The PDK used here is ASAP7 with modified .lib files: the timing, capacitance and power values were changed, while the .lef, .gds and wire RC files are unchanged. All results below are for the modified .lib, and differ from what the original PDK gives.

<file path="src/rtl/bpd_harness_sequencer.sv">
`default_nettype none
// ============================================================================
// bpd_harness_sequencer: one-op-per-cycle predict/update arbiter for the BPD harness (starve guard: BPD_SEQ_STARVE_GUARD_EN)
// Revision: 1.0
// ============================================================================
module bpd_harness_sequencer #(
  parameter int UPD_DEPTH    = 8,
  parameter int TAG_W        = 4,
  parameter int STARVE_LIMIT = 16
) (
  input  logic                           clock,
  input  logic                           reset,
  input  logic                           pred_req_valid_i,
  output logic                           pred_req_ready_o,
  input  logic [63:0]                    pred_req_pc_i,
  input  logic [TAG_W-1:0]               pred_req_tag_i,
  input  logic                           pred_flush_i,
  output logic                           pred_resp_valid_o,
  output logic [TAG_W-1:0]               pred_resp_tag_o,
  output logic                           pred_resp_taken_o,
  input  logic                           upd_valid_i,
  output logic                           upd_ready_o,
  input  logic [63:0]                    upd_pc_i,
  input  logic                           upd_taken_i,
  output logic [$clog2(UPD_DEPTH):0]     upd_count_o,
  output logic                           bp_req_valid_o,
  output logic [63:0]                    bp_req_pc_o,
  input  logic                           bp_req_taken_i,
  output logic                           bp_update_valid_o,
  output logic [63:0]                    bp_update_pc_o,
  output logic                           bp_update_taken_o
);

  localparam int c_PTR_W = $clog2(UPD_DEPTH);
  localparam int c_CNT_W = c_PTR_W + 1;
  localparam logic [c_CNT_W-1:0] c_DEPTH = c_CNT_W'(UPD_DEPTH);

  logic [c_PTR_W-1:0] wr_ptr_q, wr_ptr_d;
  logic [c_PTR_W-1:0] rd_ptr_q, rd_ptr_d;
  logic [c_CNT_W-1:0] count_q,  count_d;
  logic               pend_q,   pend_d;
  logic [TAG_W-1:0]   tag_q,    tag_d;
  logic [63:0]        mem_pc_q [UPD_DEPTH];
  logic               mem_tk_q [UPD_DEPTH];

  logic w_full;
  logic w_empty;
  logic w_starve_fire;
  logic w_force_upd;
  logic w_issue_pred;
  logic w_issue_upd;
  logic w_push;

  assign w_full  = (count_q == c_DEPTH);
  assign w_empty = (count_q == '0);

`ifdef BPD_SEQ_STARVE_GUARD_EN
  localparam int c_STARVE_W = $clog2(STARVE_LIMIT + 1);
  localparam logic [c_STARVE_W-1:0] c_STARVE = c_STARVE_W'(STARVE_LIMIT);

  logic [c_STARVE_W-1:0] starve_q, starve_d;

  // Counts cycles a non-empty FIFO is passed over; any drain or emptiness restarts it.
  always_comb begin
    starve_d = starve_q;
    if (w_empty || w_issue_upd) begin
      starve_d = '0;
    end else if (starve_q != c_STARVE) begin
      starve_d = starve_q + c_STARVE_W'(1);
    end
  end

  always_ff @(posedge clock) begin
    if (!reset) begin
      starve_q <= '0;
    end else begin
      starve_q <= starve_d;
    end
  end

  assign w_starve_fire = (starve_q == c_STARVE);
`else
  logic w_unused_starve_limit;
  assign w_unused_starve_limit = |STARVE_LIMIT;
  assign w_starve_fire         = 1'b0;
`endif

  assign w_force_upd  = w_full | w_starve_fire;
  assign pred_req_ready_o = reset & ~w_force_upd & ~pred_flush_i;
  assign w_issue_pred = pred_req_valid_i & pred_req_ready_o;
  // A forced drain wins over fetch; otherwise updates fill cycles fetch leaves idle.
  assign w_issue_upd  = reset & ~w_empty & (w_force_upd | ~w_issue_pred);
  assign upd_ready_o  = reset & ~w_full;
  assign w_push       = upd_valid_i & upd_ready_o;

  always_comb begin
    wr_ptr_d = wr_ptr_q;
    rd_ptr_d = rd_ptr_q;
    count_d  = count_q;
    if (w_push) begin
      wr_ptr_d = wr_ptr_q + c_PTR_W'(1);
    end
    if (w_issue_upd) begin
      rd_ptr_d = rd_ptr_q + c_PTR_W'(1);
    end
    case ({w_push, w_issue_upd})
      2'b10:   count_d = count_q + c_CNT_W'(1);
      2'b01:   count_d = count_q - c_CNT_W'(1);
      default: count_d = count_q;
    endcase
  end

  always_comb begin
    pend_d = w_issue_pred;
    tag_d  = w_issue_pred ? pred_req_tag_i : tag_q;
  end

  always_ff @(posedge clock) begin
    if (!reset) begin
      wr_ptr_q <= '0;
      rd_ptr_q <= '0;
      count_q  <= '0;
      pend_q   <= 1'b0;
      tag_q    <= '0;
    end else begin
      wr_ptr_q <= wr_ptr_d;
      rd_ptr_q <= rd_ptr_d;
      count_q  <= count_d;
      pend_q   <= pend_d;
      tag_q    <= tag_d;
    end
  end

  // Storage needs no reset: occupancy alone decides what is readable.
  always_ff @(posedge clock) begin
    if (w_push) begin
      mem_pc_q[wr_ptr_q] <= upd_pc_i;
      mem_tk_q[wr_ptr_q] <= upd_taken_i;
    end
  end

  assign bp_req_valid_o    = w_issue_pred;
  assign bp_req_pc_o       = reset ? pred_req_pc_i : 64'd0;
  assign bp_update_valid_o = w_issue_upd;
  assign bp_update_pc_o    = w_issue_upd ? mem_pc_q[rd_ptr_q] : 64'd0;
  assign bp_update_taken_o = w_issue_upd & mem_tk_q[rd_ptr_q];

  assign pred_resp_valid_o = reset & pend_q & ~pred_flush_i;
  assign pred_resp_tag_o   = reset ? tag_q : '0;
  assign pred_resp_taken_o = reset & bp_req_taken_i;
  assign upd_count_o       = reset ? count_q : '0;

endmodule
`default_nettype wire

</file>
<file path="config.mk">
export PLATFORM = asap7
export DESIGN_NAME = bpd_harness_sequencer
export DESIGN_NICKNAME = d
export VERILOG_FILES = /design/src/rtl/bpd_harness_sequencer.sv
export SDC_FILE = /design/constraint.sdc
export NUM_CORES = 1
export LEC_CHECK = 0
export BC_NLDM_LIB_FILES = /design/modified/asap7sc7p5t_AO_RVT_FF_nldm_211120.lib /design/modified/asap7sc7p5t_INVBUF_RVT_FF_nldm_220122.lib /design/modified/asap7sc7p5t_OA_RVT_FF_nldm_211120.lib /design/modified/asap7sc7p5t_SIMPLE_RVT_FF_nldm_211120.lib /design/modified/asap7sc7p5t_SEQ_RVT_FF_nldm_220123.lib
export BUFFER_PORTS_ARGS = -buffer_cell BUFx2_ASAP7_75t_R
export CORE_MARGIN = 1.5
export CORE_UTILIZATION = 45
export CORNER = BC
export CTS_BUF_LIST = BUFx16f_ASAP7_75t_R
export CTS_CLUSTER_DIAMETER = 50
export DETAILED_ROUTE_END_ITERATION = 10
export PLACE_DENSITY = 0.66
export SYNTH_ARGS = -nofsm -noshare
export SYNTH_HDL_FRONTEND = slang
export SYNTH_SLANG_ARGS = --single-unit
export TNS_END_PERCENT = 10
</file>
<file path="constraint.sdc">
# times in ps, capacitances in fF
create_clock -name clock -period 645 [get_ports clock]
set_clock_uncertainty 15 [all_clocks]
set_input_delay 0 -clock clock [delete_from_list [all_inputs] [get_ports clock]]
set_output_delay 0 -clock clock [all_outputs]
set_load 2 [all_outputs]
</file>
<file path="asap7_excerpts/config.mk">
# From asap7/config.mk (excerpt)
# The design's config.mk overrides what is set with ?=.
export DONT_USE_CELLS          = *x1p*_ASAP7* *xp*_ASAP7*
export DONT_USE_CELLS          += SDF* ICG*
export MIN_ROUTING_LAYER       ?= M2
export MIN_CLK_ROUTING_LAYER   ?= M4
export MAX_ROUTING_LAYER       ?= M7
</file>
<file path="asap7_excerpts/tech.lef">
# From asap7/lef/asap7_tech_1x_201209.lef (excerpt)
LAYER M1
  TYPE ROUTING ;
  DIRECTION VERTICAL ;
  PITCH 0.036 ;
  WIDTH 0.018 ;
END M1
LAYER M2
  TYPE ROUTING ;
  DIRECTION HORIZONTAL ;
  WIDTH 0.018 ;
  PITCH 0.045 0.036 ;
END M2
LAYER M3
  TYPE ROUTING ;
  DIRECTION VERTICAL ;
  PITCH 0.036 ;
  WIDTH 0.018 ;
END M3
LAYER M4
  TYPE ROUTING ;
  DIRECTION HORIZONTAL ;
  PITCH 0.048 ;
  WIDTH 0.024 ;
END M4
LAYER M5
  TYPE ROUTING ;
  DIRECTION VERTICAL ;
  PITCH 0.048 ;
  WIDTH 0.024 ;
END M5
LAYER M6
  TYPE ROUTING ;
  DIRECTION HORIZONTAL ;
  PITCH 0.064 ;
  WIDTH 0.032 ;
END M6
LAYER M7
  TYPE ROUTING ;
  DIRECTION VERTICAL ;
  PITCH 0.064 ;
  WIDTH 0.032 ;
  TYPE ROUTING ;
  DIRECTION VERTICAL ;
END M7
# From asap7/lef/asap7sc7p5t_28_R_1x_220121a.lef (excerpt)
SITE asap7sc7p5t
  CLASS CORE ;
  SIZE 0.054 BY 0.270 ;
END asap7sc7p5t
</file>
<file path="asap7_excerpts/setRC.tcl">
# From asap7/setRC.tcl (excerpt)
# kohm/um and fF/um, for estimates until the routed wires are extracted.
set_layer_rc -layer M2 -resistance 4.62311E-02 -capacitance 1.84542E-01
set_layer_rc -layer M3 -resistance 3.63251E-02 -capacitance 1.53955E-01
set_layer_rc -layer M4 -resistance 2.03083E-02 -capacitance 1.89434E-01
set_layer_rc -layer M5 -resistance 1.93005E-02 -capacitance 1.71593E-01
set_layer_rc -layer M6 -resistance 1.18619E-02 -capacitance 1.76146E-01
set_layer_rc -layer M7 -resistance 1.25311E-02 -capacitance 1.47030E-01
set_wire_rc -signal -resistance 3.23151E-02 -capacitance 1.73323E-01
set_wire_rc -clock -resistance 5.13971E-02 -capacitance 1.44549E-01
</file>
<file path="asap7_excerpts/modified/cells.lib">
/* Modified .lib (not the original ASAP7 values) */
/* Excerpt of the modified library that the flow read. It holds, for a selection of cell families,
   the type with the most instances after synthesis of the first run. Some cells of the worst setup
   path after layout of the first run are included. Delay tables are given for some arcs of that
   path, cut to the rows and columns near its slews and loads. Of an arc's conditions, only those
   that set its delay on the path are kept. The other tables are samples, cut to their first index
   points. All files have the units and conditions of the first. Other cells, attributes and tables
   are omitted. */
/* /design/modified/asap7sc7p5t_AO_RVT_FF_nldm_211120.lib (modified) */
library (asap7sc7p5t_AO_RVT_FF_nldm_211120) {
  delay_model : table_lookup;
  capacitive_load_unit (1,ff);
  leakage_power_unit : "1pW";
  time_unit : "1ps";
  voltage_unit : "1V";
  nom_voltage : 0.77;
  lu_table_template (delay_template_7x7_x1) {
    variable_1 : input_net_transition;
    variable_2 : total_output_net_capacitance;
  }
  cell (AO21x1_ASAP7_75t_R) {
    area : 0.08748;
    leakage_power () {
      value : 82.0151;
    }
    pin (Y) {
      direction : output;
      function : "(A1 * A2) + (B)";
      timing () {
        related_pin : "A1";
        timing_sense : positive_unate;
        timing_type : combinational;
        cell_rise (delay_template_7x7_x1) {
          index_1 ("5, 10, 20");
          index_2 ("0.72, 1.44");
          values ( \
            "17.3508, 20.5516", \
            "18.5862, 21.7923", \
            "20.6317, 23.8964" \
          );
        }
      }
    }
    pin (A1) {
      direction : input;
      capacitance : 0.458806;
    }
    pin (A2) {
      direction : input;
      capacitance : 0.469288;
    }
    pin (B) {
      direction : input;
      capacitance : 0.469503;
    }
  }
}
/* /design/modified/asap7sc7p5t_INVBUF_RVT_FF_nldm_220122.lib (modified) */
library (asap7sc7p5t_INVBUF_RVT_FF_nldm_211120) {
  lu_table_template (delay_template_7x7_x1) {
    variable_1 : input_net_transition;
    variable_2 : total_output_net_capacitance;
  }
  cell (BUFx2_ASAP7_75t_R) {
    area : 0.0729;
    leakage_power () {
      value : 63.4944;
    }
    pin (Y) {
      direction : output;
      function : "A";
    }
    pin (A) {
      direction : input;
      capacitance : 0.54819;
    }
  }
  cell (BUFx3_ASAP7_75t_R) {
    area : 0.08748;
    pin (Y) {
      direction : output;
      function : "A";
      timing () {
        related_pin : "A";
        timing_sense : positive_unate;
        timing_type : combinational;
        cell_fall (delay_template_7x7_x1) {
          index_1 ("80, 160, 320");
          index_2 ("23.04, 46.08, 92.16");
          values ( \
            "36.6702, 50.6607, 78.3884", \
            "44.2232, 58.1175, 85.8889", \
            "55.3922, 69.3091, 97.0936" \
          );
        }
      }
    }
    pin (A) {
      direction : input;
      capacitance : 0.658837;
    }
  }
  cell (INVx1_ASAP7_75t_R) {
    area : 0.04374;
    leakage_power () {
      value : 27.3976;
    }
    pin (Y) {
      direction : output;
      function : "!A";
    }
    pin (A) {
      direction : input;
      capacitance : 0.492276;
    }
  }
  cell (INVx2_ASAP7_75t_R) {
    area : 0.05832;
    pin (Y) {
      direction : output;
      function : "!A";
      timing () {
        related_pin : "A";
        timing_sense : negative_unate;
        timing_type : combinational;
        cell_fall (delay_template_7x7_x1) {
          index_1 ("160, 320");
          index_2 ("11.52, 23.04, 46.08, 92.16");
          values ( \
            "40.5168, 61.4465, 92.9908, 142.493", \
            "51.9888, 80.1773, 121.789, 184.997" \
          );
        }
      }
    }
    pin (A) {
      direction : input;
      capacitance : 0.950724;
    }
  }
}
/* /design/modified/asap7sc7p5t_OA_RVT_FF_nldm_211120.lib (modified) */
library (asap7sc7p5t_OA_RVT_FF_nldm_211120) {
  lu_table_template (delay_template_7x7_x1) {
    variable_1 : input_net_transition;
    variable_2 : total_output_net_capacitance;
  }
  power_lut_template (power_template_7x7_x1) {
    variable_1 : input_transition_time;
    variable_2 : total_output_net_capacitance;
  }
  cell (OA211x2_ASAP7_75t_R) {
    area : 0.11664;
    leakage_power () {
      value : 112.067;
    }
    pin (Y) {
      direction : output;
      function : "(A1 * B * C) + (A2 * B * C)";
      timing () {
        related_pin : "B";
        timing_sense : positive_unate;
        timing_type : combinational;
        when : "(A1 * A2 * C)";
        cell_fall (delay_template_7x7_x1) {
          index_1 ("40, 80, 160");
          index_2 ("1.44, 2.88, 5.76");
          values ( \
            "48.0426, 51.7157, 57.6238", \
            "62.8012, 66.7579, 72.9549", \
            "84.2104, 88.6177, 95.3402" \
          );
        }
      }
      internal_power () {
        related_pin : "C";
        when : "(!A1 * A2 * B)";
        rise_power (power_template_7x7_x1) {
          index_1 ("5, 10, 20");
          index_2 ("1.44, 2.88, 5.76");
          values ( \
            "0.135448, 0.138989, 0.144439", \
            "0.134192, 0.137613, 0.14311", \
            "0.132633, 0.135523, 0.137208" \
          );
        }
      }
    }
    pin (A1) {
      direction : input;
      capacitance : 0.454579;
    }
    pin (A2) {
      direction : input;
      capacitance : 0.479152;
    }
    pin (B) {
      direction : input;
      capacitance : 0.367094;
    }
    pin (C) {
      direction : input;
      capacitance : 0.375699;
    }
  }
}
/* /design/modified/asap7sc7p5t_SIMPLE_RVT_FF_nldm_211120.lib (modified) */
library (asap7sc7p5t_SIMPLE_RVT_FF_nldm_250407) {
  lu_table_template (delay_template_7x7) {
    variable_1 : input_net_transition;
    variable_2 : total_output_net_capacitance;
  }
  power_lut_template (power_template_7x7) {
    variable_1 : input_transition_time;
    variable_2 : total_output_net_capacitance;
  }
  cell (AND2x2_ASAP7_75t_R) {
    area : 0.08748;
    cell_leakage_power : 59.4032;
    leakage_power () {
      value : 59.4032;
    }
    pin (Y) {
      direction : output;
      function : "(A * B)";
    }
    pin (A) {
      direction : input;
      capacitance : 0.424145;
    }
    pin (B) {
      direction : input;
      capacitance : 0.432758;
    }
  }
  cell (AND3x1_ASAP7_75t_R) {
    area : 0.08748;
    pin (Y) {
      direction : output;
      function : "(A * B * C)";
      timing () {
        related_pin : "C";
        timing_sense : positive_unate;
        timing_type : combinational;
        cell_fall (delay_template_7x7) {
          index_1 ("10, 20");
          index_2 ("0.72, 1.44");
          values ( \
            "10.8752, 12.4946", \
            "13.2589, 14.9051" \
          );
        }
      }
    }
    pin (A) {
      direction : input;
      capacitance : 0.489991;
    }
    pin (B) {
      direction : input;
      capacitance : 0.459335;
    }
    pin (C) {
      direction : input;
      capacitance : 0.484063;
    }
  }
  cell (FAx1_ASAP7_75t_R) {
    area : 0.20412;
    cell_leakage_power : 129.433;
    leakage_power () {
      value : 129.433;
    }
    pin (CON) {
      direction : output;
      function : "(!A * !B) + (!A * !CI) + (!B * !CI)";
      timing () {
        related_pin : "A";
        timing_sense : negative_unate;
        timing_type : combinational;
        cell_rise (delay_template_7x7) {
          index_1 ("5, 10, 20");
          index_2 ("0.72, 1.44, 2.88");
          values ( \
            "15.4507, 19.6086, 27.833", \
            "16.9404, 21.1123, 29.3611", \
            "19.6656, 23.8372, 32.1068" \
          );
        }
      }
    }
    pin (SN) {
      direction : output;
      function : "(A * B * !CI) + (A * !B * CI) + (!A * B * CI) + (!A * !B * !CI)";
    }
    pin (A) {
      direction : input;
      capacitance : 2.06371;
    }
    pin (B) {
      direction : input;
      capacitance : 2.2644;
    }
    pin (CI) {
      direction : input;
      capacitance : 1.6678;
    }
  }
  cell (NAND2x1_ASAP7_75t_R) {
    area : 0.08748;
    cell_leakage_power : 64.9903;
    leakage_power () {
      value : 64.9903;
    }
    pin (Y) {
      direction : output;
      function : "(!A) + (!B)";
      timing () {
        related_pin : "A";
        timing_sense : negative_unate;
        timing_type : combinational;
        cell_rise (delay_template_7x7) {
          index_1 ("5, 10");
          index_2 ("0.72, 1.44");
          values ( \
            "7.98759, 10.0499", \
            "9.6758, 11.7504" \
          );
        }
      }
      internal_power () {
        related_pin : "B";
        rise_power (power_template_7x7) {
          index_1 ("5, 10");
          index_2 ("0.72, 1.44, 2.88");
          values ( \
            "0.209784, 0.229361, 0.247274", \
            "0.191335, 0.208321, 0.228077" \
          );
        }
      }
    }
    pin (A) {
      direction : input;
      capacitance : 0.776866;
    }
    pin (B) {
      direction : input;
      capacitance : 0.777996;
    }
  }
  cell (NOR2x1_ASAP7_75t_R) {
    area : 0.08748;
    cell_leakage_power : 42.2031;
    leakage_power () {
      value : 42.2031;
    }
    pin (Y) {
      direction : output;
      function : "(!A * !B)";
      timing () {
        related_pin : "A";
        timing_sense : negative_unate;
        timing_type : combinational;
        cell_rise (delay_template_7x7) {
          index_1 ("5, 10, 20");
          index_2 ("0.72, 1.44");
          values ( \
            "8.51189, 10.8817", \
            "10.0408, 12.4863", \
            "12.0106, 14.9263" \
          );
        }
      }
    }
    pin (A) {
      direction : input;
      capacitance : 1.06765;
    }
    pin (B) {
      direction : input;
      capacitance : 1.08211;
    }
  }
  cell (OR3x1_ASAP7_75t_R) {
    area : 0.08748;
    cell_leakage_power : 69.1664;
    leakage_power () {
      value : 69.1664;
    }
    pin (Y) {
      direction : output;
      function : "(A) + (B) + (C)";
      timing () {
        related_pin : "B";
        timing_sense : positive_unate;
        timing_type : combinational;
        cell_fall (delay_template_7x7) {
          index_1 ("10, 20");
          index_2 ("0.72, 1.44, 2.88");
          values ( \
            "30.2095, 34.0206, 40.3577", \
            "33.4875, 37.2954, 43.6461" \
          );
        }
      }
    }
    pin (A) {
      direction : input;
      capacitance : 0.666769;
    }
    pin (B) {
      direction : input;
      capacitance : 0.625451;
    }
    pin (C) {
      direction : input;
      capacitance : 0.659193;
    }
  }
  cell (XNOR2x2_ASAP7_75t_R) {
    area : 0.16038;
    cell_leakage_power : 148.19;
    leakage_power () {
      value : 148.19;
    }
    pin (Y) {
      direction : output;
      function : "(A * B) + (!A * !B)";
      timing () {
        related_pin : "A";
        timing_sense : non_unate;
        timing_type : combinational;
        cell_rise (delay_template_7x7) {
          index_1 ("5, 10, 20");
          index_2 ("1.44, 2.88, 5.76");
          values ( \
            "25.7118, 28.5233, 33.5711", \
            "27.1445, 29.9627, 35.0054", \
            "29.652, 32.4667, 37.5224" \
          );
        }
      }
    }
    pin (A) {
      direction : input;
      capacitance : 0.800858;
    }
    pin (B) {
      direction : input;
      capacitance : 0.750612;
    }
  }
}
/* /design/modified/asap7sc7p5t_SEQ_RVT_FF_nldm_220123.lib (modified) */
library (asap7sc7p5t_SEQ_RVT_FF_nldm_220123) {
  lu_table_template (delay_template_7x7) {
    variable_1 : input_net_transition;
    variable_2 : total_output_net_capacitance;
  }
  power_lut_template (passive_power_template_7x1) {
    variable_1 : input_transition_time;
  }
  cell (DFFHQNx1_ASAP7_75t_R) {
    area : 0.2916;
    leakage_power () {
      value : 156.726;
    }
    pin (QN) {
      direction : output;
      function : "IQN";
    }
    pin (CLK) {
      direction : input;
      capacitance : 0.53245;
      internal_power () {
        when : "(!D * !QN)";
        fall_power (passive_power_template_7x1) {
          index_1 ("5, 10, 20");
          values ( \
            "0.445262, 0.441668, 0.438469" \
          );
        }
      }
    }
    pin (D) {
      direction : input;
      capacitance : 0.633777;
    }
    ff (IQN,IQNN) {
      clocked_on : "CLK";
      next_state : "!D";
    }
  }
  cell (DFFHQNx2_ASAP7_75t_R) {
    area : 0.30618;
    pin (QN) {
      direction : output;
      function : "IQN";
      timing () {
        related_pin : "CLK";
        timing_sense : non_unate;
        timing_type : rising_edge;
        cell_rise (delay_template_7x7) {
          index_1 ("10, 20, 40");
          index_2 ("46.08, 92.16");
          values ( \
            "111.812, 174.298", \
            "114.446, 176.935", \
            "118.316, 180.804" \
          );
        }
      }
    }
    pin (CLK) {
      direction : input;
      capacitance : 0.532398;
    }
    pin (D) {
      direction : input;
      capacitance : 0.633984;
    }
    ff (IQN,IQNN) {
      clocked_on : "CLK";
      next_state : "!D";
    }
  }
}
</file>
(results with the modified .lib)
## Word level (Yosys, flattened, before mapping)

Memory sizes are Yosys's and may differ from the RTL's. A register that Yosys moved wholly into a read port is not among the register bits.
Index checks and enable logic that the tools add are counted.
W data, S select, Z words.

- Flip-flop bits (word level): 15
- Bits in latches: 0
- Memory bits (writable): 520
- Memory bits (read-only): 0
- Word-level logic and storage cells: 42
- Memories kept: 2

Memory list:

| name | words | bits a word | rd ports | clocked after memory_dff | wr ports | RTL line | source |
|---|---|---|---|---|---|---|---|
| mem_pc_q | 8 | 64 | 1 | 1 | 1 | 43 | `logic [63:0] mem_pc_q [UPD_DEPTH];` |
| mem_tk_q | 8 | 1 | 1 | 1 | 1 | 44 | `logic mem_tk_q [UPD_DEPTH];` |

- Add/sub/neg operators: 4
- Multipliers: 0
- Divide/modulo/power cells: 0
- Magnitude comparators: 0
- Equality and inequality tests: 3
- Shifts and indexed selects: 0
- Multiplexer cells: 11
- Bitwise gates (word level): 15
- Reductions and logical operators: 2

Operators by type and width:

| kind | count |
|---|---|
| $mux W64 | 2 |
| $mux W3 | 4 |
| $and A1 B1 Y1 | 10 |
| $mux W4 | 2 |
| $pmux W4 S2 | 1 |
| $add A3 B1 Y3 const B | 2 |
| $add A4 B1 Y4 const B | 1 |
| $eq A4 B4 Y1 const B | 1 |
| $logic_not A4 Y1 | 1 |
| $not A1 Y1 | 4 |
| $sub A4 B1 Y4 const B | 1 |
| $eq A2 B1 Y1 const B | 1 |
| $eq A2 B2 Y1 const B | 1 |
| $mux W1 | 2 |
| $reduce_bool A2 Y1 | 1 |
| $or A1 B1 Y1 | 1 |

## Logic depth before layout (Yosys ltp)

Gate-level depths: netlist of the first run.

- Depth after elaboration: 10
- Gate-level depth with buffers: 9
- Mapped depth without buffers: 9

## Least setup slack after synthesis of the first run

OpenSTA, ideal clock, no wires.

- Path kind: reg-to-reg
- From: register count_q[2]
- To: register count_q[2]
- Library setup time: 11.3 ps
- Arrival: 239.2 ps
- Setup slack: 379.5 ps
- Cell stages (with the launch flop): 9
- Path buffers: 0
- Period minus slack after synthesis: 265.5 ps
- Cells stage by stage: DFFHQNx1 -> NAND3x1 -> OR3x1 -> AO21x1 -> INVx1 -> FAx1 -> OA211x2 -> OA21x2 -> AO21x1

- Cells in the longest elaborated chain, start to end: 10
- Elaborated cells between the ends (all ways): 18
- Those cells by class: add/sub: 2; eq/ne: 3; mux: 1; bitwise: 10; reduce/logical: 2

Ends and longest elaborated chain:

| what | RTL line | source |
|---|---|---|
| start, declared | 40 | `logic [c_CNT_W-1:0] count_q, count_d;` |
| start signal, assigned | 128 | `count_q <= count_d;` |
| $eq A4 B4 Y1 | 54 | `assign w_full = (count_q == c_DEPTH);` |
| $not A1 Y1 | 89, 93 |  |
| $and A1 B1 Y1 | 89, 93 |  |
| $and A1 B1 Y1 | 89 | `assign pred_req_ready_o = reset & ~w_force_upd & ~pred_flush_i;` |
| $and A1 B1 Y1 | 90 | `assign w_issue_pred = pred_req_valid_i & pred_req_ready_o;` |
| $not A1 Y1 | 92 | `assign w_issue_upd = reset & ~w_empty & (w_force_upd \| ~w_issue_pred);` |
| $or A1 B1 Y1 | 92 |  |
| $and A1 B1 Y1 | 92 |  |
| $eq A2 B1 Y1 / $eq A2 B2 Y1 (equally long branches) | 106 | `case ({w_push, w_issue_upd})` |
| $pmux W4 S2 / $reduce_bool A2 Y1 (equally long branches) | n/a |  |

Several ways; a longest one is shown, not always the timed one.
A chain may end at the register's enable or synchronous reset.

## Use of the excerpt's cells after synthesis of the first run

Instances and area:

| cell type | count | total area (µm²) |
|---|---|---|
| DFFHQNx1 | 538 | 156.881 |
| NAND2x1 | 462 | 40.416 |
| AO21x1 | 333 | 29.131 |
| NOR2x1 | 333 | 29.131 |
| INVx1 | 280 | 12.247 |
| OA211x2 | 268 | 31.260 |
| BUFx2 | 227 | 16.548 |
| OR3x1 | 133 | 11.635 |
| AND2x2 | 74 | 6.474 |
| AND3x1 | 74 | 6.474 |
| BUFx3 | 12 | 1.050 |
| XNOR2x2 | 4 | 0.642 |
| FAx1 | 1 | 0.204 |
| types not in the excerpt (8) | 210 | 21.724 |
| total | 2949 | 363.815 |

## Worst setup path after layout of the first run, arc by arc

Loads are pin plus wire capacitance. Wire resistance can move a delay away from a plain table lookup.

- Path kind: reg-to-output
- Launch clock arrival: 48.6 ps

Arc by arc:

| cell type | arc | transitions | wire delay to the input (ps) | input transition (ps) | fanout | load (fF) | cell delay (ps) | output arrival (ps) |
|---|---|---|---|---|---|---|---|---|
| DFFHQNx2 | CLK to QN | rise to rise | 0.0 | 11.0 | 71 | 48.95 | 94.0 | 142.6 |
| INVx2 | A to Y | rise to fall | 40.3 | 213.1 | 40 | 26.83 | 71.7 | 254.6 |
| BUFx3 | A to Y | fall to fall | 3.0 | 103.4 | 91 | 61.65 | 37.2 | 294.8 |
| OA211x2 | B to Y | fall to fall | 43.4 | 154.3 | 1 | 0.76 | 80.6 | 418.9 |
| OR3x1 | B to Y | fall to fall | 0.1 | 17.7 | 1 | 0.83 | 33.3 | 452.2 |
| AND3x1 | C to Y | fall to fall | 0.1 | 19.0 | 1 | 0.92 | 13.4 | 465.8 |
| BUFx2 | A to Y | fall to fall | 0.1 | 7.5 | 1 | 2.47 | 12.1 | 478.0 |

- Arrival: 478.5 ps
- Required time: 630.0 ps
- Setup slack: 151.5 ps

(results with the modified .lib)
==> run metrics, run 1 <==
DRC errors left=0; total CTS buffers=30; Period Utilization, post-route=0.7651; Slew HR=0.2467; largest cells by area after synthesis=DFFHQNx1 (43%), NAND2x1 (11%), OA211x2 (8.6%); Yosys cell types=21; CP Cell Sequence=INVx2 > BUFx3 > OA211x2 > OR3x1 > AND3x1 > BUFx2; GPL Wtd Cong=0.5795; I/O Pins=282; sequential fraction of the synthesis area=0.4312; Worst-Skew Late Latency=51 ps; CP Capture Type=output port; vias per cell=7.139; H-tree Lvls=1; grt ovf=0; initial DRC count=555; die area=988.0 um^2; routed wl M3=4.052 mm; post-place setup slack=238.8 ps; Bufs on Longest Clock Path=3; Area growth syn-to-layout=17.28%; cell taking the most area after synthesis=DFFHQNx1; Worst-Margin Slew=241.1 ps; synthesis-stage register bit count=538; vias in the first global route=25640; DRT antenna net count=0; HP Class=in -> reg; pwr dens=6568 nW/um^2; Synth Area per Inst=0.1234 um^2; share of layout cells above drive strength 1=0.3979; postcts setup bufs=0; Total Wirelength=8.398 mm; Worst path slowest cell=DFFHQNx2; maxcap violations=0; leakage power=253.6 nW; Final nets=3695; RSZ-0062 raised after global routing=no; clk sinks=538; largest net degree at the start of global routing=131; peak supply drop=3152 uV; CP Max Fanout=91; final worst-path setup slack=151.5 ps; Top Family by Delay on Critical Path=buffers and inverters; WP data required=630 ps; Die Span X=31.43 um; Synth warnings=1; Worst R2R Setup Slack=278 ps; CTS tree=built; Tot GR Track Use=0.09874; FMAX=2026 MHz; syn nets=3089; placed cells=3275; drt pass-1 iters=4; clock root buffer=BUFx16f; first-pass GRT wire length=13.12 mm; Clock transition at path regs=13 ps; Rows=104; Final Setup Violations=0; Mapped Area=363.8 um^2; Tmin final=493.5 ps; Post-DP Area=377.1 um^2; status=completed; post-route design area=426.7 um^2; Gate Count Post-Synth=2949; final hold violations=0; post-DP HPWL=4.718 mm; WP buf/inv=3; max-slew violation total from the final report=0; critical path type=reg -> out; Post-Layout Cell Count=3840; WL M2=3.334 mm; Max stage delay on crit path=94 ps; IO buf count=281; setup TNS=0 ps; Die Y=31.43 um; WL/cell=2.187 um; number of diodes=0; Via Count=27410; Filler cells=4093; M4 routed WL=794 um; Setup crit start kind=flip-flop; initial core utilization=0.4561; share of the synthesized area in the top cell type=0.4312; critical path arrival=478 ps; core area=797.6 um^2
sequential cells by signal, summed over array words and instances (netlist names), named ones only:
name	cells
mem_tk_q	8
pend_q	1
rd_ptr_q	3
tag_q	4
mem_pc_q	512
count_q	4
wr_ptr_q	3
layout make-up:
cell class	count	area, um^2	area share
Multi-Input combinational cell	1892	177.3	0.4155
Sequential cell	538	156.9	0.3678
Timing Repair Buffer	813	60.38	0.1415
Inverter	280	12.28	0.02877
Clock buffer	31	9.944	0.02331
Tap cell	261	7.611	0.01784
Clock inverter	25	2.260	0.005297
cell usage after synthesis:
cell type,instances
AO21x1,333
BUFx2,227
NOR2x1,333
OA211x2,268
AOI21x1,2
OR3x1,133
NAND3x1,1
AOI211x1,1
DFFHQNx1,538
INVx1,280
AND3x2,1
FAx1,1
NAND2x1,462
XNOR2x2,4
BUFx3,12
AND3x1,74
AND2x2,74
OA21x2,197
AO211x2,1
AND4x1,3
OR4x1,4
logic make-up after synthesis:
kind of cell,synth area share
AOI/OAI and AO/OA,0.2230
xor gates and xnor gates,0.001763
adders and majority gates,0.0005611
buffers and inverters,0.08203
DFF,0.4312
and+or+nand+nor,0.2614
per-layer routing:
| metal | up-vias | track usage |
|---|---|---|
| M7 | - | 0 |
| M6 | 0 | 0 |
| M5 | 4 | 0.01605 |
| M4 | 207 | 0.02496 |
| M3 | 1452 | 0.2052 |
| M2 | 14890 | 0.2317 |
| M1 | 10860 | - |
stage by stage:
| stage | power, mW | hold WS [ps] | utilization |
|---|---|---|---|
| floorplan | 1.795 | -6.381 | - |
| global placement | 1.946 | 9.541 | 0.4728 |
| detailed placement | 1.958 | 9.803 | 0.4728 |
| CTS | 2.806 | 0.01196 | 0.5346 |
| global route | 2.903 | 0.4243 | 0.5350 |
| finish | 2.802 | 4.164 | 0.5350 |
tightest hold or removal path, stage by stage:
cell and delay [ps]:
BUFx2 8, BUFx2 9, BUFx2 9, BUFx2 9, BUFx2 9, BUFx2 13, OA21x2 22
worst paths after layout:
path,from,to,cells past startpoint
hold / removal,upd_pc_i[33],mem_pc_q[2][33],7
setup reg to reg,count_q[2],mem_pc_q[7][34],7
setup / recovery,flip-flop,bp_update_pc_o[11],6
hold reg to reg,mem_pc_q[7][27],mem_pc_q[7][27],2
what timing repair did:
item,in CTS,in global routing
resized for setup,0,0
hold endpoints to repair,534,0
hold buffers,508,0
cell usage in the layout (no fill, tap or decap):
cell	Yosys	routed
INVx2	0	9
FAx1	1	1
AND4x1	3	1
AOI211x1	1	1
BUFx2	227	789
OA211x2	268	268
INVx5	0	4
BUFx6f	0	9
INVx1	280	282
INVx3	0	5
DFFHQNx2	0	2
BUFx16f	0	32
NAND2x1	462	461
AND3x2	1	4
AND4x2	0	2
AND3x1	74	71
OR4x1	4	1
BUFx3	12	14
AO21x1	333	333
OR3x1	133	133
NAND3x1	1	1
OA21x2	197	197
DFFHQNx3	0	1
NOR2x1	333	333
AO211x2	1	1
XNOR2x2	4	4
OR4x2	0	3
NAND2x2	0	1
INVx8	0	1
AND2x2	74	74
DFFHQNx1	538	535
INVx6	0	3
AOI21x1	2	2
CKINVDCx14	0	1
power by group:
part           total, mW  internal [mW]  switching [mW]
combinational      0.897          0.486           0.412
clock              0.794          0.327           0.467
sequential          1.11          0.959           0.152
total               2.80           1.77            1.03
No activity file was read; power rests on OpenSTA's default activity.
==> run 2, diff against run 1 <==
clock period = 465 ps   (was 645 ps; I/O delays follow)
(results with the modified .lib)
==> run 2 against run 1 <==
The run now ends with hold timing unresolved. Combinational power grew 39%. Clock power grew 40%. Sequential cell count is the same. Setup slack lost 40 ps. Global-route usage shrank 0.15 points. Die area is the same. Critical path depth shrank 1. Critical endpoint is now bp_update_pc_o[29].
==> run metrics, run 2 (synthesis results as in run 1) <==
Clock transition at path regs=16 ps (+3 ps); most frequent cells in the layout=BUFx2 (794), DFFHQNx1 (535), NAND2x1 (461); Period Utilization, post-route=0.7594; H-tree Lvls=1 (unchanged); HP Class=in -> reg; Via Count=27200 (-0.77%); DRT antenna net count=0 (unchanged); failing checks=hold timing; Largest regs=mem_pc_q (512), mem_tk_q (8); Most flops, register=mem_pc_q; RSZ-0062 raised after global routing=no; critical path type=reg -> out; Post-Layout Cell Count=3861 (+0.55%); CP Cell Sequence=BUFx3 > OA211x2 > OR3x1 > AND3x1 > BUFx2; Tot GR Track Use=0.09725 (-0.001481); register share of total power=0.392 (-0.004); core area=797.6 um^2 (unchanged); drt pass-1 iters=4 (unchanged); final hold violations=2 (+2); Filler cells=4064 (-0.71%); maxcap violations=0 (unchanged); final worst-path setup slack=111.9 ps (-39.64 ps); Area growth syn-to-layout=17.97%; Total Wirelength=8.240 mm (-1.9%); Max stage delay on crit path=83 ps (-11 ps); Worst R2R Setup Slack=144 ps (-133 ps); FMAX=2832 MHz; routed wl M3=3.996 mm (-1.4%); peak supply drop=5038 uV (+60%); status=finished with violations; Tmin final=353.1 ps; Slew HR=0.5136 (+0.2669); share of layout cells above drive strength 1=0.4022 (+0.004346); GPL Wtd Cong=0.5781 (-0.24%); total CTS buffers=30 (unchanged); CP Capture Type=output port; post-DP HPWL=4.744 mm (+0.54%); die area=988.0 um^2 (unchanged); IO buf count=281 (unchanged); vias in the first global route=25580 (-0.24%); Die Span X=31.43 um (unchanged); Rows=104 (unchanged); clock power share=0.286 (+0.003); Setup crit start kind=flip-flop; largest net degree at the start of global routing=131 (unchanged); P_int=2.455 mW (+39%); pwr dens=9027 nW/um^2 (+37%); Worst path slowest cell=DFFHQNx3; FF+latch area=156.9 um^2 (unchanged); vias per cell=7.045 (-1.3%); Post-CTS Resized=0 (unchanged); Bufs on Longest Clock Path=3 (unchanged); max-slew violation total from the final report=0 (unchanged); Final nets=3716 (+0.57%); M4 routed WL=745 um (-6.2%); WL M2=3.245 mm (-2.7%); WP buf/inv=2 (-1); clock root buffer=BUFx16f; Worst-Margin Slew=155.6 ps (-85.42 ps); Logic pwr share=0.323 (+0.003); switching share of power=0.3662 (-0.001237); I/O Pins=282 (unchanged); commonest non-fill, non-tap cell in the layout=BUFx2; initial DRC count=528 (-4.9%); DRC errors left=0 (unchanged); max reg flops=512 (unchanged); area occupied by multi-input gates=177.3 um^2 (unchanged); placed cells=3292 (+0.52%); hold slack final=-0.4195 ps (-4.584 ps); grt ovf=0 (unchanged); number of diodes=0 (unchanged); critical path arrival=338 ps (-140 ps); WP data required=450 ps (-180 ps); CP Max Fanout=56 (-38%); CTS tree=built; initial core utilization=0.4561 (unchanged); Worst-Skew Late Latency=50 ps (about the same); Net Switching=1.419 mW (+38%); Top Family by Delay on Critical Path=flip-flops; WL/cell=2.134 um (-2.4%); post-place setup slack=134.2 ps (-104.6 ps); Final Setup Violations=0 (unchanged); Die Y=31.43 um (unchanged); leakage power=255.9 nW (+0.88%); clk sinks=538 (unchanged); setup TNS=0 ps (unchanged); first-pass GRT wire length=12.96 mm (-1.2%)
-- run 2: cell type report --
cell class	instances	area share
clock inverter	25	0.006217
timing repair buffer	834	0.1456
inverter	280	0.02860
clock buffer	31	0.02317
sequential	538	0.3657
tap	261	0.01773
multi-input combinational	1892	0.4130
-- run 2: final timing paths --
kind	depth (start not counted)	from	to
worst max-delay path	5	flip-flop	bp_update_pc_o[29]
worst min-delay path	7	upd_pc_i[14]	mem_pc_q[4][14]
worst max register to register	7	count_q[2]	mem_pc_q[2][40]
worst min register to register	2	mem_pc_q[6][23]	mem_pc_q[6][23]
-- run 2: worst min-delay path: cells and delay by family --
family / cells / cell delay (ps)
buf+inv: 6 / 57
compound gates: 1 / 22
-- run 2: metal layers --
metal	global-route usage	vias up
M1	-	10900
M2	0.2262	14720
M3	0.2033	1361
M4	0.02227	226
M5	0.01889	2
M6	0	0
M7	0	-
-- run 2: what timing repair did --
item / in CTS / in global routing
endpoints found under the hold margin: 537 / 0
hold buffers: 513 / 0
setup buffers: 0 / 0
-- run 2: stage by stage --
step	utilization	cell area, um^2	power (mW)
2_1_floorplan	-	363.8	2.490
3_3_place_gp	0.4754	379.2	2.692
3_5_place_dp	0.4754	379.2	2.706
4_1_cts	0.5381	429.2	3.888
5_1_grt	0.5381	429.2	4.019
6_report	0.5381	429.2	3.874
-- run 2: power groups by stage --
stage	Combinational (mW)	Sequential (mW)	Clock (mW)
floorplan	0.963	1.53	0
global placement	1.15	1.54	0
detailed placement	1.16	1.55	0
CTS	1.25	1.52	1.12
global route	1.32	1.53	1.16
finish	1.25	1.52	1.11
==> run 3, diff against run 2 <==
PLACE_DENSITY = 0.69   (was 0.66)
clock period = 290 ps   (was 465 ps; I/O delays follow)
(results with the modified .lib)
==> run 3 against run 2 <==
The run ends with setup timing unresolved. Critical path depth stayed put. Final area is 0.55% higher. Wire length is 0.25% higher. Setup slack worse by 120 ps. Sequential share of layout area is 0.20 points lower. Global-route usage hardly changed. Register-to-register slack worse by 140 ps. Via count is 0.34% higher. Combinational power is 62% higher. Largest cell class unchanged. Largest power group unchanged.
==> run metrics, run 3 (synthesis results as in run 1) <==
Post-DP Area=385.4 um^2 (+1.6%); Worst-Margin Slew=146.5 ps (-9.177 ps); HP Start=upd_pc_i[28]; Clock transition at path regs=17 ps (about the same); Worst R2R Setup Slack=5 ps (-140 ps); DRT antenna net count=0 (unchanged); Final nets=3722 (+0.16%); Post-Layout Cell Count=3863 (+0.052%); number of diodes=0 (unchanged); status=finished with violations; CP Max Fanout=114 (+100%); Total Wirelength=8.261 mm (+0.25%); switching share of power=0.3663 (about the same); P_int=3.890 mW (+58%); Max stage delay on crit path=62 ps (-21 ps); Period Utilization, post-route=1.021; WP data required=275 ps (-175 ps); max-slew violation total from the final report=0 (unchanged); leakage power=260.3 nW (+1.7%); Final Setup Violations=8 (+8); clock root buffer=BUFx16f; vias in the first global route=25420 (-0.61%); Worst-Skew Late Latency=50 ps (about the same); vias per cell=7.065 (+0.29%); GPL Wtd Cong=0.5609 (-3.0%); CP Cell Sequence=BUFx24 > OA211x2 > OR3x1 > AND3x1 > BUFx2; FMAX=3376 MHz; register share of total power=0.395 (+0.003); commonest non-fill, non-tap cell in the layout=BUFx2; Rows=104 (unchanged); initial core utilization=0.4561 (unchanged); Slew HR=0.5423 (+0.02868); M4 routed WL=816 um (+9.5%); FF-to-FF path depth=7 (unchanged); max reg flops=512 (unchanged); Die Y=31.43 um (unchanged); Area growth syn-to-layout=18.61%; HP Class=in -> reg; hold depth=7 (unchanged); core area=797.6 um^2 (unchanged); Worst path slowest cell=DFFHQNx3; I/O Pins=282 (unchanged); die area=988.0 um^2 (unchanged); most frequent cells in the layout=BUFx2 (753), DFFHQNx1 (534), NAND2x1 (461); maxcap violations=0 (unchanged); post-place setup slack=11.87 ps (-122.4 ps); Largest regs=mem_pc_q (512), mem_tk_q (8); Tmin final=296.2 ps; post-route core utilization=0.5411 (+0.002943); initial DRC count=525 (-0.57%); drt pass-1 iters=4 (unchanged); Tot GR Track Use=0.09695 (-0.0003047); post-route design area=431.5 um^2 (+0.55%); total CTS buffers=29 (-3.3%); RSZ-0062 raised after global routing=yes; Via Count=27290 (+0.34%); worst r2r src=count_q[2]; H-tree Lvls=1 (unchanged); CP Capture Type=output port; placed cells=3340 (+1.5%); largest net degree at the start of global routing=131 (unchanged); first-pass GRT wire length=12.95 mm (about the same); WL/cell=2.138 um (+0.20%); pwr dens=14230 nW/um^2 (+58%); Total Power=6.139 mW (+58%); final worst-path setup slack=-6.181 ps (-118.1 ps); CTS tree=built; DRC errors left=0 (unchanged); Logic pwr share=0.330 (+0.007); grt ovf=0 (unchanged); post-DP HPWL=5.101 mm (+7.5%); Die Span X=31.43 um (unchanged); critical path arrival=281 ps (-57 ps); critical path type=reg -> out; Net Switching=2.249 mW (+58%); peak supply drop=7047 uV (+40%); worst hold endpoint=mem_pc_q[2][28]; IO buf count=281 (unchanged); clock power share=0.275 (-0.011); routed wl M3=3.987 mm (-0.23%); clk sinks=538 (unchanged); Bufs on Longest Clock Path=3 (unchanged); Most flops, register=mem_pc_q; failing checks=setup timing; postcts setup bufs=0 (unchanged); final hold violations=0 (-2); share of layout cells above drive strength 1=0.4023 (about the same); Setup crit start kind=flip-flop; WL M2=3.228 mm (-0.52%); r2r endpoint=mem_pc_q[7][19]
-- run 3: cell count changes in the layout (fill, tap and decap cells not counted), moves of 5 or more --
cell / delta
BUFx2: -41
BUFx3: +29
BUFx6f: +15
INVx2: -5
-- run 3: layout make-up --
| class | instances | area [um^2] |
|---|---|---|
| inverter | 280 | 12.28 |
| clock buffer | 29 | 9.302 |
| multi-input combinational | 1892 | 177.3 |
| tap | 261 | 7.611 |
| sequential | 538 | 157.0 |
| fill | 4028 | 366.0 |
| timing repair buffer | 841 | 65.71 |
| clock inverter | 22 | 2.406 |
-- run 3: worst max-delay path by stage --
stage                     from                  to  slack [ps]  cells after the start
floorplan           count_q[2]          count_q[2]          25                      8
global placement    count_q[2]          count_q[2]          13                      8
detailed placement  count_q[2]          count_q[2]          12                      8
CTS                 count_q[2]  bp_update_pc_o[63]         0.9                      7
global route         flip-flop  bp_update_pc_o[26]        -0.9                      5
finish               flip-flop  bp_update_pc_o[15]          -6                      5
-- run 3: metal layers --
layer / vias to the layer above / part of all wire / track usage
M1: 10910 / - / -
M2: 14760 / 0.39 / 0.2278
M3: 1401 / 0.48 / 0.2000
M4: 223 / 0.099 / 0.02515
M5: 2 / 0.028 / 0.01681
M6: 0 / 0 / 0
M7: - / 0 / 0
-- run 3: stage by stage --
stage | setup TNS (ps) | hold slack, ps
floorplan | 0 | -6.381
global placement | 0 | 9.850
detailed placement | 0 | 10.23
CTS | 0 | 0.02170
global route | -0.8626 | 2.663
finish | -25.50 | 1.926
-- run 3: what timing repair did --
item	CTS	global route
hold buffers	472	0
hold endpoints to repair	537	0
setup endpoints to repair	0	42
resized for setup	0	3
-- run 3: power groups by stage --
stage,Sequential [mW],Clock (mW),Combinational (mW)
after floorplan,2.45,0,1.54
after global placement,2.47,0,1.85
after detailed placement,2.48,0,1.88
after CTS,2.43,1.70,2.02
after global routing,2.45,1.78,2.14
final,2.43,1.69,2.02
-- run 3: worst max-delay path, delay by kind of cell (launching register included) --
kind / cells / cell delay, ps
AO/OA/AOI/OAI: 1 / 55
buffers and inverters: 2 / 37
flip-flops: 1 / 62
AND/OR/NAND/NOR: 2 / 46
